==> src/rtl/sipo_rx_pkg.sv <==
// sipo_rx_pkg: receiver states and line-level constants shared with the PISO-side framer.
package sipo_rx_pkg;
  typedef enum logic [1:0] {RX_IDLE, RX_DATA, RX_STOP} rx_state_t;
  localparam logic LINE_IDLE = 1'b1;
  localparam logic START_BIT = 1'b0;
  localparam logic STOP_BIT  = 1'b1;
endpackage

==> src/rtl/sipo_shift_reg.sv <==
// sipo_shift_reg: right-shifting SIPO register, new bit enters at the MSB.
module sipo_shift_reg #(
  parameter int DATA_W = 8
) (
  input  logic              clk,
  input  logic              clr,
  input  logic              en,
  input  logic              din,
  output logic [DATA_W-1:0] q
);
  always_ff @(posedge clk)
    if (clr) q <= '0;
    else if (en) q <= {din, q[DATA_W-1:1]};
endmodule

==> src/rtl/sipo_rx.sv <==
// sipo_rx: start/stop framed serial receiver with a one-entry valid/ready holding register.
module sipo_rx
  import sipo_rx_pkg::*;
#(
  parameter int DATA_W = 8
) (
  input  logic              clk,
  input  logic              reset_n,
  input  logic              bit_en,
  input  logic              serial_in,
  output logic [DATA_W-1:0] data_out,
  output logic              data_valid,
  input  logic              data_ready,
  output logic              frame_err,
  output logic              overrun,
  output logic              busy
);
  localparam int CW = $clog2(DATA_W);
  rx_state_t state, state_nx;
  logic [CW-1:0] cnt;
  logic [DATA_W-1:0] sr;
  logic start, shift, last, commit, bad_stop;
  always_comb begin
    start    = bit_en && state == RX_IDLE && serial_in == START_BIT;
    shift    = bit_en && state == RX_DATA;
    last     = cnt == CW'(DATA_W - 1);
    commit   = bit_en && state == RX_STOP && serial_in == STOP_BIT;
    bad_stop = bit_en && state == RX_STOP && serial_in != STOP_BIT;
    state_nx = state;
    case (state)
      RX_IDLE: state_nx = start ? RX_DATA : RX_IDLE;
      RX_DATA: state_nx = (shift && last) ? RX_STOP : RX_DATA;
      RX_STOP: state_nx = bit_en ? RX_IDLE : RX_STOP;
      default: state_nx = RX_IDLE;
    endcase
  end
  always_ff @(posedge clk)
    if (!reset_n) state <= RX_IDLE;
    else state <= state_nx;
  always_ff @(posedge clk)
    if (!reset_n || start) cnt <= '0;
    else if (shift) cnt <= cnt + 1'b1;
  sipo_shift_reg #(.DATA_W(DATA_W)) u_sr (
    .clk (clk),
    .clr (!reset_n),
    .en  (shift),
    .din (serial_in),
    .q   (sr)
  );
  // A commit into a full holding register only lands if the old word is read on the same edge.
  always_ff @(posedge clk)
    if (!reset_n) begin
      data_out   <= '0;
      data_valid <= 1'b0;
      frame_err  <= 1'b0;
      overrun    <= 1'b0;
    end else begin
      frame_err <= bad_stop;
      if (commit && (!data_valid || data_ready)) begin
        data_out   <= sr;
        data_valid <= 1'b1;
      end else begin
        if (commit) overrun <= 1'b1;
        if (data_valid && data_ready) data_valid <= 1'b0;
      end
    end
  assign busy = state != RX_IDLE;
endmodule

==> config.mk <==
export PLATFORM = asap7
export DESIGN_NAME = sipo_rx
export DESIGN_NICKNAME = d
export VERILOG_FILES = /design/src/rtl/sipo_rx_pkg.sv /design/src/rtl/sipo_shift_reg.sv /design/src/rtl/sipo_rx.sv
export SDC_FILE = /design/constraint.sdc
export NUM_CORES = 1
export LEC_CHECK = 0
export BUFFER_PORTS_ARGS = -buffer_cell BUFx2_ASAP7_75t_R
export CAP_MARGIN = 20
export CORE_ASPECT_RATIO = 1.5
export CORE_MARGIN = 1
export CORE_UTILIZATION = 44
export CORNER = BC
export CTS_CLUSTER_DIAMETER = 30
export DETAILED_ROUTE_END_ITERATION = 12
export PLACE_DENSITY = 0.73
export SLEW_MARGIN = 20
export SYNTH_ARGS = -nofsm -noshare
export SYNTH_HDL_FRONTEND = slang
export SYNTH_HIERARCHICAL = 1
export SYNTH_MINIMUM_KEEP_SIZE = 0
export SYNTH_SLANG_ARGS = --single-unit
==> constraint.sdc <==
# times in ps, capacitances in fF
create_clock -name clk -period 160 [get_ports clk]
set_input_delay 24 -clock clk [delete_from_list [all_inputs] [get_ports clk]]
set_output_delay 24 -clock clk [all_outputs]
set_load 2 [all_outputs]
==> results of run 1 <==
[routing by layer]
metal	GRT usage	up-vias
M7	0	-
M6	0	0
M5	0.0155	0
M4	0.0139	8
M3	0.0995	29
M2	0.111	534
M1	-	461
[worst min path at each step]
stage | from | end | slack, ps | cells after the start
global placement | overrun$_SDFFE_PN0P_ | overrun$_SDFFE_PN0P_ | 46 | 2
CTS | reset_n | overrun$_SDFFE_PN0P_ | 9 | 2
floorplan | reset_n | state[1]$_SDFF_PN0_ | 27 | 2
detailed placement | overrun$_SDFFE_PN0P_ | overrun$_SDFFE_PN0P_ | 46 | 2
finish | reset_n | overrun$_SDFFE_PN0P_ | 9 | 2
global route | reset_n | overrun$_SDFFE_PN0P_ | 9 | 2
[what timing repair did]
| item | CTS | global route |
|---|---|---|
| hold endpoints to repair | 0 | 0 |
| endpoints found under the setup margin | 1 | 1 |
| pin swaps | 0 | 0 |
| setup buffers | 1 | 2 |
| resized for setup | 1 | 2 |
[registers in the layout, summed over array words and instances, names as in the netlist]
register,cells
cnt,3
u_sr/q,8
frame_err,1
data_out,8
data_valid,1
state,2
overrun,1
[worst max-delay path: stages, from the launching register on]
cell and delay, ps:
DFFHQNx1 45, BUFx3 20, NAND2x1 12, BUFx2 17
[synthesized netlist by cell type]
cell / number
OA31x2: 1
INVx5: 1
INVx1: 27
OR5x1: 8
OR2x2: 2
NOR2x1: 3
BUFx6f: 4
DFFHQNx1: 24
AND5x1: 3
AND2x2: 2
BUFx3: 1
OA211x2: 15
NAND2x1: 10
OR4x1: 1
BUFx2: 2
AOI221x1: 1
AO31x2: 2
AND4x1: 2
OR3x1: 3
AO21x1: 2
AND3x1: 4
OA21x2: 3
[kinds of logic (layout without fill, tap and decap cells)]
| kind of cell | count (synthesis) | in the layout | synth area share |
|---|---|---|---|
| flops | 24 | 24 | 0.440 |
| buf+inv | 35 | 57 | 0.132 |
| compound gates | 24 | 24 | 0.196 |
| simple gates | 38 | 38 | 0.232 |
[per-stage QoR]
step	std cells	setup TNS [ps]	util	power [mW]
floorplan	121	-7.54	-	0.279
global placement	188	0	0.540	0.281
detailed placement	188	0	0.540	0.281
CTS	193	0	0.553	0.386
global route	195	0	0.559	0.395
finish	195	0	0.559	0.387
[layout make-up]
cell class	instances	area (um2)	area share
multi-input cells	62	6.87	0.360
well taps	52	1.52	0.0795
repair buffers	25	2.07	0.108
clock buffers	4	0.335	0.0176
flip-flops and latches	24	7.01	0.367
inverters	28	1.28	0.0672
[power by group]
group	switching, mW	internal [mW]	total [mW]	leakage (nW)
sequential	0.00389	0.232	0.236	3.99
clock	0.0707	0.0407	0.111	0.217
combinational	0.0225	0.0172	0.0397	7.84
total	0.0971	0.290	0.387	12.0
==> flow_summary.ini, run 1 <==
[detailed_routing]
ant_nets = 0
dr.first_iter.drc_count = 13
via_per_inst = 5.29
wl_m2_um = 105
vias = 1032
top_layer_used = M5
first_pass_iters = 2
m4WireLength_um = 11
routedWlPerCell_um = 1.26
drc = 0
routed_wl_um = 246
wl_m3_um = 124

[worst_setup_path]
cp_max_fo = 5
crit_path_start = state[1]$_SDFF_PN0_
endpoint = busy
endpoint_kind = output port
r2r_end = u_sr/q[7]$_SDFFE_PP0P_
cp-start-kind = flop
critical_path_class = reg2out
reg2reg_from = state[0]$_SDFF_PN0_
cp.required_ps = 136
reg2reg_depth = 6
rrSetupSlack_ps = 10
critPathArrivalTime_ps = 131

[placed_design]
dpl_cell_area_um2 = 18.4
port_buffers = 16
place_hpwl_um = 195
gp_congestion = 0.489
place_ws_ps = 16.4

[finish]
n_antenna_cell = 0
stdcell_area_um2 = 19.1
area_growth_pct = 20.0
layout_common_cells = INVx1, DFFHQNx1, BUFx2
nets = 149
drive_above_1_share = 0.399
mostFrequentLayoutCell = INVx1
fillers = 197

[sta]
rsz0062_at_grt = false
setup_viol = 0
fin_skew_ps = 2.93
min_period_ps = 155
tightest_slew_ps = 42.9
slew_headroom = 0.866
hold_viol_final = 0
fmax_mhz = 6430
fin_ws_ps = 4.53
holdWs_ps = 9.23
slew_violations = 0
fin_crit_sh = 0.972

[worst_hold_path]
hold_class = in2reg

[die]
fp.dieArea_um2 = 64.7
dieWidth_um = 6.91
io_pins = 17
die_h_um = 9.36
rows = 26
initial_core_util = 0.466
coreArea_um2 = 34.1

[power]
leakage_nw = 12.0
p_per_area_mw_per_mm2 = 20300
worst_ir_drop_vdd_v = 0.00545

[global_routing]
grt_pass1_wl_um = 428
gr-usage-all-layers = 0.0495
grt_pass1_vias = 1031
grt_max_degree = 17
overflow = 0

[run_status]
status = finished, final reports clean

[synthesis]
syn_area_um2 = 15.9
syn_inst = 121
yosysTopAreaCell = DFFHQNx1
avgSynthCellArea_um2 = 0.131
synth_seq_area_share = 0.440
synth_top_area_share = 0.440
synthTopCellsByArea = DFFHQNx1, OA211x2, INVx1
ys_ff_latch = 24
syn_nets = 126
ys_types = 22
synth_warnings = 33

[clock_tree]
root_buffer = BUFx2
hold_buffers = 0
ctsHtreeMaxLevel = 1
tritoncts = built
clkSinkCount = 24
cts_max_path_buffers = 2
cts_made_buffers = 3
clock_latency_ps = 36
clkTransAtPathRegs_ps = 31

[job]
drv_cap = 0
No activity file was read; power rests on OpenSTA's default activity.
==> inputs of run 2 (changes only) <==
- CORE_ASPECT_RATIO: 1.5 -> 0.75
==> run 2 against run 1 <==
Net effect:
- critical path depth unchanged
- clock skew is 1.3 ps higher
- cell area fell by 2.7%
- cell count fell by 8.2%
- first-iteration DRC count decreased by 38%
- flip-flop and latch count did not move
- register-to-register slack worse by 4 ps
- sequential share of layout area increased by 1.0 points
- critical path type unchanged
- critical endpoint unchanged
- largest power group unchanged
- highest routed layer unchanged
==> flow_summary.ini, run 2 (synthesis gave the netlist of run 1 again) <==
[run_status]
status = finished, final reports clean

[global_routing]
gr-usage-all-layers = 0.0535
grt_max_degree = 17
overflow = 0
grt_pass1_wl_um = 436
grt_pass1_vias = 979

[placed_design]
place_hpwl_um = 191
port_buffers = 16
gp_congestion = 0.483
place_inst = 172

[worst_hold_path]
whs_path_depth = 2
hold_class = in2reg

[detailed_routing]
via_per_inst = 6.19
first_pass_iters = 2
routed_wl_um = 258
dr.first_iter.drc_count = 8
ant_nets = 0
routedWlPerCell_um = 1.44
drc = 0
vias = 1108

[sta]
fin_skew_ps = 4.23
slew_headroom = 0.861
fin_crit_sh = 0.972
hold_viol_final = 0
tightest_slew_ps = 44.4
min_period_ps = 156
rsz0062_at_grt = false
fmax_mhz = 6430
holdWs_ps = 7.93
slew_violations = 0
setup_viol = 0

[worst_setup_path]
critPathArrivalTime_ps = 132
endpoint_kind = output port
cp_max_fo = 3
cp.required_ps = 136
critical_path_class = reg2out
cp-start-kind = flop
reg2reg_depth = 6

[job]
drv_cap = 0

[finish]
mostFrequentLayoutCell = INVx1
stdcell_count = 179
multi_input_area_um2 = 6.87
fillers = 172
area_growth_pct = 16.8
n_antenna_cell = 0
drive_above_1_share = 0.399
layout_common_cells = INVx1, DFFHQNx1, BUFx2
ff_latch_area_um2 = 7.01
reg_top3 = data_out x8, u_sr/q x8, cnt x3
nets = 149

[clock_tree]
ctsHtreeMaxLevel = 1
root_buffer = BUFx2
clock_latency_ps = 37
clkTransAtPathRegs_ps = 32
cts_max_path_buffers = 2
clkSinkCount = 24
cts_made_buffers = 3
tritoncts = built

[power]
leakage_nw = 12.0
p_per_area_mw_per_mm2 = 20300
worst_ir_drop_vdd_v = 0.00456
power.total_uw = 377

[die]
rows = 18
fp.dieArea_um2 = 64.4
initial_core_util = 0.474
die_h_um = 7.21
dieWidth_um = 8.94
coreArea_um2 = 33.6
io_pins = 17
## run 2: worst paths after layout
path	start	endpoint	slack (ps)
setup / recovery	state[0]$_SDFF_PN0_	busy	4
hold reg to reg	overrun$_SDFFE_PN0P_	overrun$_SDFFE_PN0P_	48
hold / removal	reset_n	state[0]$_SDFF_PN0_	8
setup reg to reg	state[0]$_SDFF_PN0_	u_sr/q[7]$_SDFFE_PP0P_	7
## run 2: worst max-delay path: stages, from the launching register on
cell,delay [ps]
DFFHQNx2,49
BUFx6f,16
NAND2x1,11
BUFx2,17
## run 2: per-stage QoR
step / setup TNS, ps / area (um2) / setup WS (ps) / utilization
global placement: 0 / 17.9 / 17.6 / 0.534
finish: 0 / 18.6 / 4.45 / 0.553
detailed placement: 0 / 17.9 / 17.8 / 0.534
global route: 0 / 18.6 / 0.0590 / 0.553
floorplan: -7.54 / 16.1 / -3.91 / -
CTS: 0 / 18.3 / 0.295 / 0.546
## run 2: layout make-up
type	count	area share
timing repair buffer	25	0.111
clock buffer	3	0.0118
inverter	28	0.0691
multi-input combinational	62	0.370
clock inverter	1	0.00392
tap	36	0.0565
sequential	24	0.378
## run 2: repair_timing
| action | in CTS | in global routing |
|---|---|---|
| setup buffers | 1 | 2 |
| hold buffers | 0 | 0 |
| gates resized for setup | 1 | 2 |
| setup endpoints to repair | 1 | 1 |
## run 2: routing by layer
metal	up-vias	global-route usage	routed length (um)	part of all wire
M1	461	-	-	-
M2	594	0.138	121	0.47
M3	44	0.0834	104	0.40
M4	9	0.0280	25	0.097
M5	0	0.0160	6	0.023
M6	0	0	0	0
M7	-	0	0	0
## run 2: where the power goes
part           internal (mW)  switching, mW
sequential             0.232        0.00390
combinational         0.0172         0.0227
clock                 0.0294         0.0718
total                  0.278         0.0984
==> inputs of run 3 (changes only) <==
- RECOVER_POWER: not set -> 100
- clock period: 160 -> 140 ps (I/O delays scaled with it)
==> run 3 against run 2 <==
Net effect:
- cell area rose by 8.2%
- routed wire length rose by 6.2%
- largest cell class is now multi-input gates
- critical path type unchanged
- worst hold slack got worse by 0.69 ps
- non-clock buffer count rose by 7
- global-route usage rose by 0.15 points
- the run now ends with setup timing unresolved
- flip-flop and latch count did not move
- clock power rose by 23%
- power rose by 20%
- first-iteration DRC count rose to 4.3 times the previous value
- register-to-register slack got worse by 9.6 ps
- critical endpoint unchanged
==> flow_summary.ini, run 3 (synthesis gave the netlist of run 1 again) <==
[run_status]
status = complete, but fails checks
violations = setup timing

[detailed_routing]
m4WireLength_um = 29
drc = 0
dr.first_iter.drc_count = 34
wl_m3_um = 121
ant_nets = 0
vias = 1121
via_per_inst = 6.03
wl_m2_um = 116
first_pass_iters = 2
routed_wl_um = 274
routedWlPerCell_um = 1.47

[global_routing]
overflow = 0
gr-usage-all-layers = 0.0550
grt_max_degree = 15
grt_pass1_wl_um = 450
grt_pass1_vias = 1016

[sta]
hold_viol_final = 0
setup_viol = 11
holdWs_ps = 7.24
fmax_mhz = 6930
min_period_ps = 144
rsz0062_at_grt = true
fin_setup_tns_ps = -21.9
slew_violations = 0
fin_crit_sh = 1.03
slew_headroom = 0.861
fin_skew_ps = 4.01
tightest_slew_ps = 44.5
fin_ws_ps = -4.35

[clock_tree]
cts_max_path_buffers = 2
clkSinkCount = 24
cts_made_buffers = 3
ctsHtreeMaxLevel = 1
clock_latency_ps = 37
tritoncts = built
clkTransAtPathRegs_ps = 30
root_buffer = BUFx2

[die]
dieWidth_um = 8.94
rows = 18
fp.dieArea_um2 = 64.4
io_pins = 17
die_h_um = 7.21
coreArea_um2 = 33.6
initial_core_util = 0.474

[worst_setup_path]
critPathArrivalTime_ps = 123
r2r_end = data_out[2]$_SDFFE_PN0P_
reg2reg_depth = 4
endpoint_kind = output port
slowest_delay_ps = 50
worstPathCellList = BUFx6f, NAND2x2, BUFx3
rrSetupSlack_ps = -3
cp_max_fo = 2
cp.required_ps = 119
reg2reg_from = state[1]$_SDFF_PN0_
slowest_stage = DFFHQNx2
cp-start-kind = flop
critical_path_class = reg2out

[power]
power.total_uw = 451
p_per_area_mw_per_mm2 = 22400
worst_ir_drop_vdd_v = 0.00741
leakage_nw = 13.8

[finish]
multi_input_area_um2 = 7.39
ff_latch_area_um2 = 7.03
drive_above_1_share = 0.467
stdcell_count = 186
mostFrequentLayoutCell = INVx1
stdcell_area_um2 = 20.1
area_growth_pct = 26.3
n_antenna_cell = 0
post-route-util = 0.598
reg_top3 = data_out x8, u_sr/q x8, cnt x3
nets = 156
layout_common_cells = INVx1, DFFHQNx1, BUFx2
fillers = 165

[placed_design]
gp_congestion = 0.490
place_ws_ps = -6.75
port_buffers = 16
place_inst = 176
dpl_cell_area_um2 = 18.4
place_hpwl_um = 201

[job]
drv_cap = 0

[worst_hold_path]
hold_class = in2reg
whs_path_depth = 2
min_from = reset_n
hold_end = state[0]$_SDFF_PN0_
[run 3: where the power goes]
group | total, mW | switching (mW) | internal [mW]
logic | 0.0579 | 0.0298 | 0.0281
clock network | 0.124 | 0.0773 | 0.0465
registers | 0.269 | 0.00422 | 0.265
total | 0.451 | 0.111 | 0.339
[run 3: cell type report]
type | instances | area share
inverters | 28 | 0.0646
well taps | 36 | 0.0522
multi-input cells | 62 | 0.368
repair buffers | 32 | 0.149
clock buffers | 4 | 0.0167
flip-flops and latches | 24 | 0.350
[run 3: metal layers]
layer  part of all wire  GRT usage
M7                    0          0
M6                    0          0
M5                0.026    0.00974
M4                 0.11     0.0280
M3                 0.44     0.0993
M2                 0.42      0.132
[run 3: worst max-delay path by stage]
stage / from / end / slack [ps] / cells past startpoint
after floorplan: state[0]$_SDFF_PN0_ / u_sr/q[5]$_SDFFE_PP0P_ / -24 / 8
after global placement: state[0]$_SDFF_PN0_ / data_out[3]$_SDFFE_PN0P_ / -5 / 3
after detailed placement: state[0]$_SDFF_PN0_ / data_out[3]$_SDFFE_PN0P_ / -7 / 3
after CTS: state[0]$_SDFF_PN0_ / busy / -5 / 3
after global routing: state[0]$_SDFF_PN0_ / busy / -8 / 3
final: state[0]$_SDFF_PN0_ / busy / -4 / 3
[run 3: what timing repair did]
| item | in CTS | in global routing |
|---|---|---|
| setup buffers | 5 | 0 |
| resized for setup | 9 | 4 |
| endpoints found under the setup margin | 9 | 20 |
| hold buffers | 0 | 0 |
| pin swaps | 1 | 8 |
| cloned | 1 | 0 |
[run 3: critical path, delay by kind of cell, from the launching register on]
family | cells | cell delay [ps]
buf+inv | 2 | 30
flops | 1 | 50
simple gates | 1 | 7
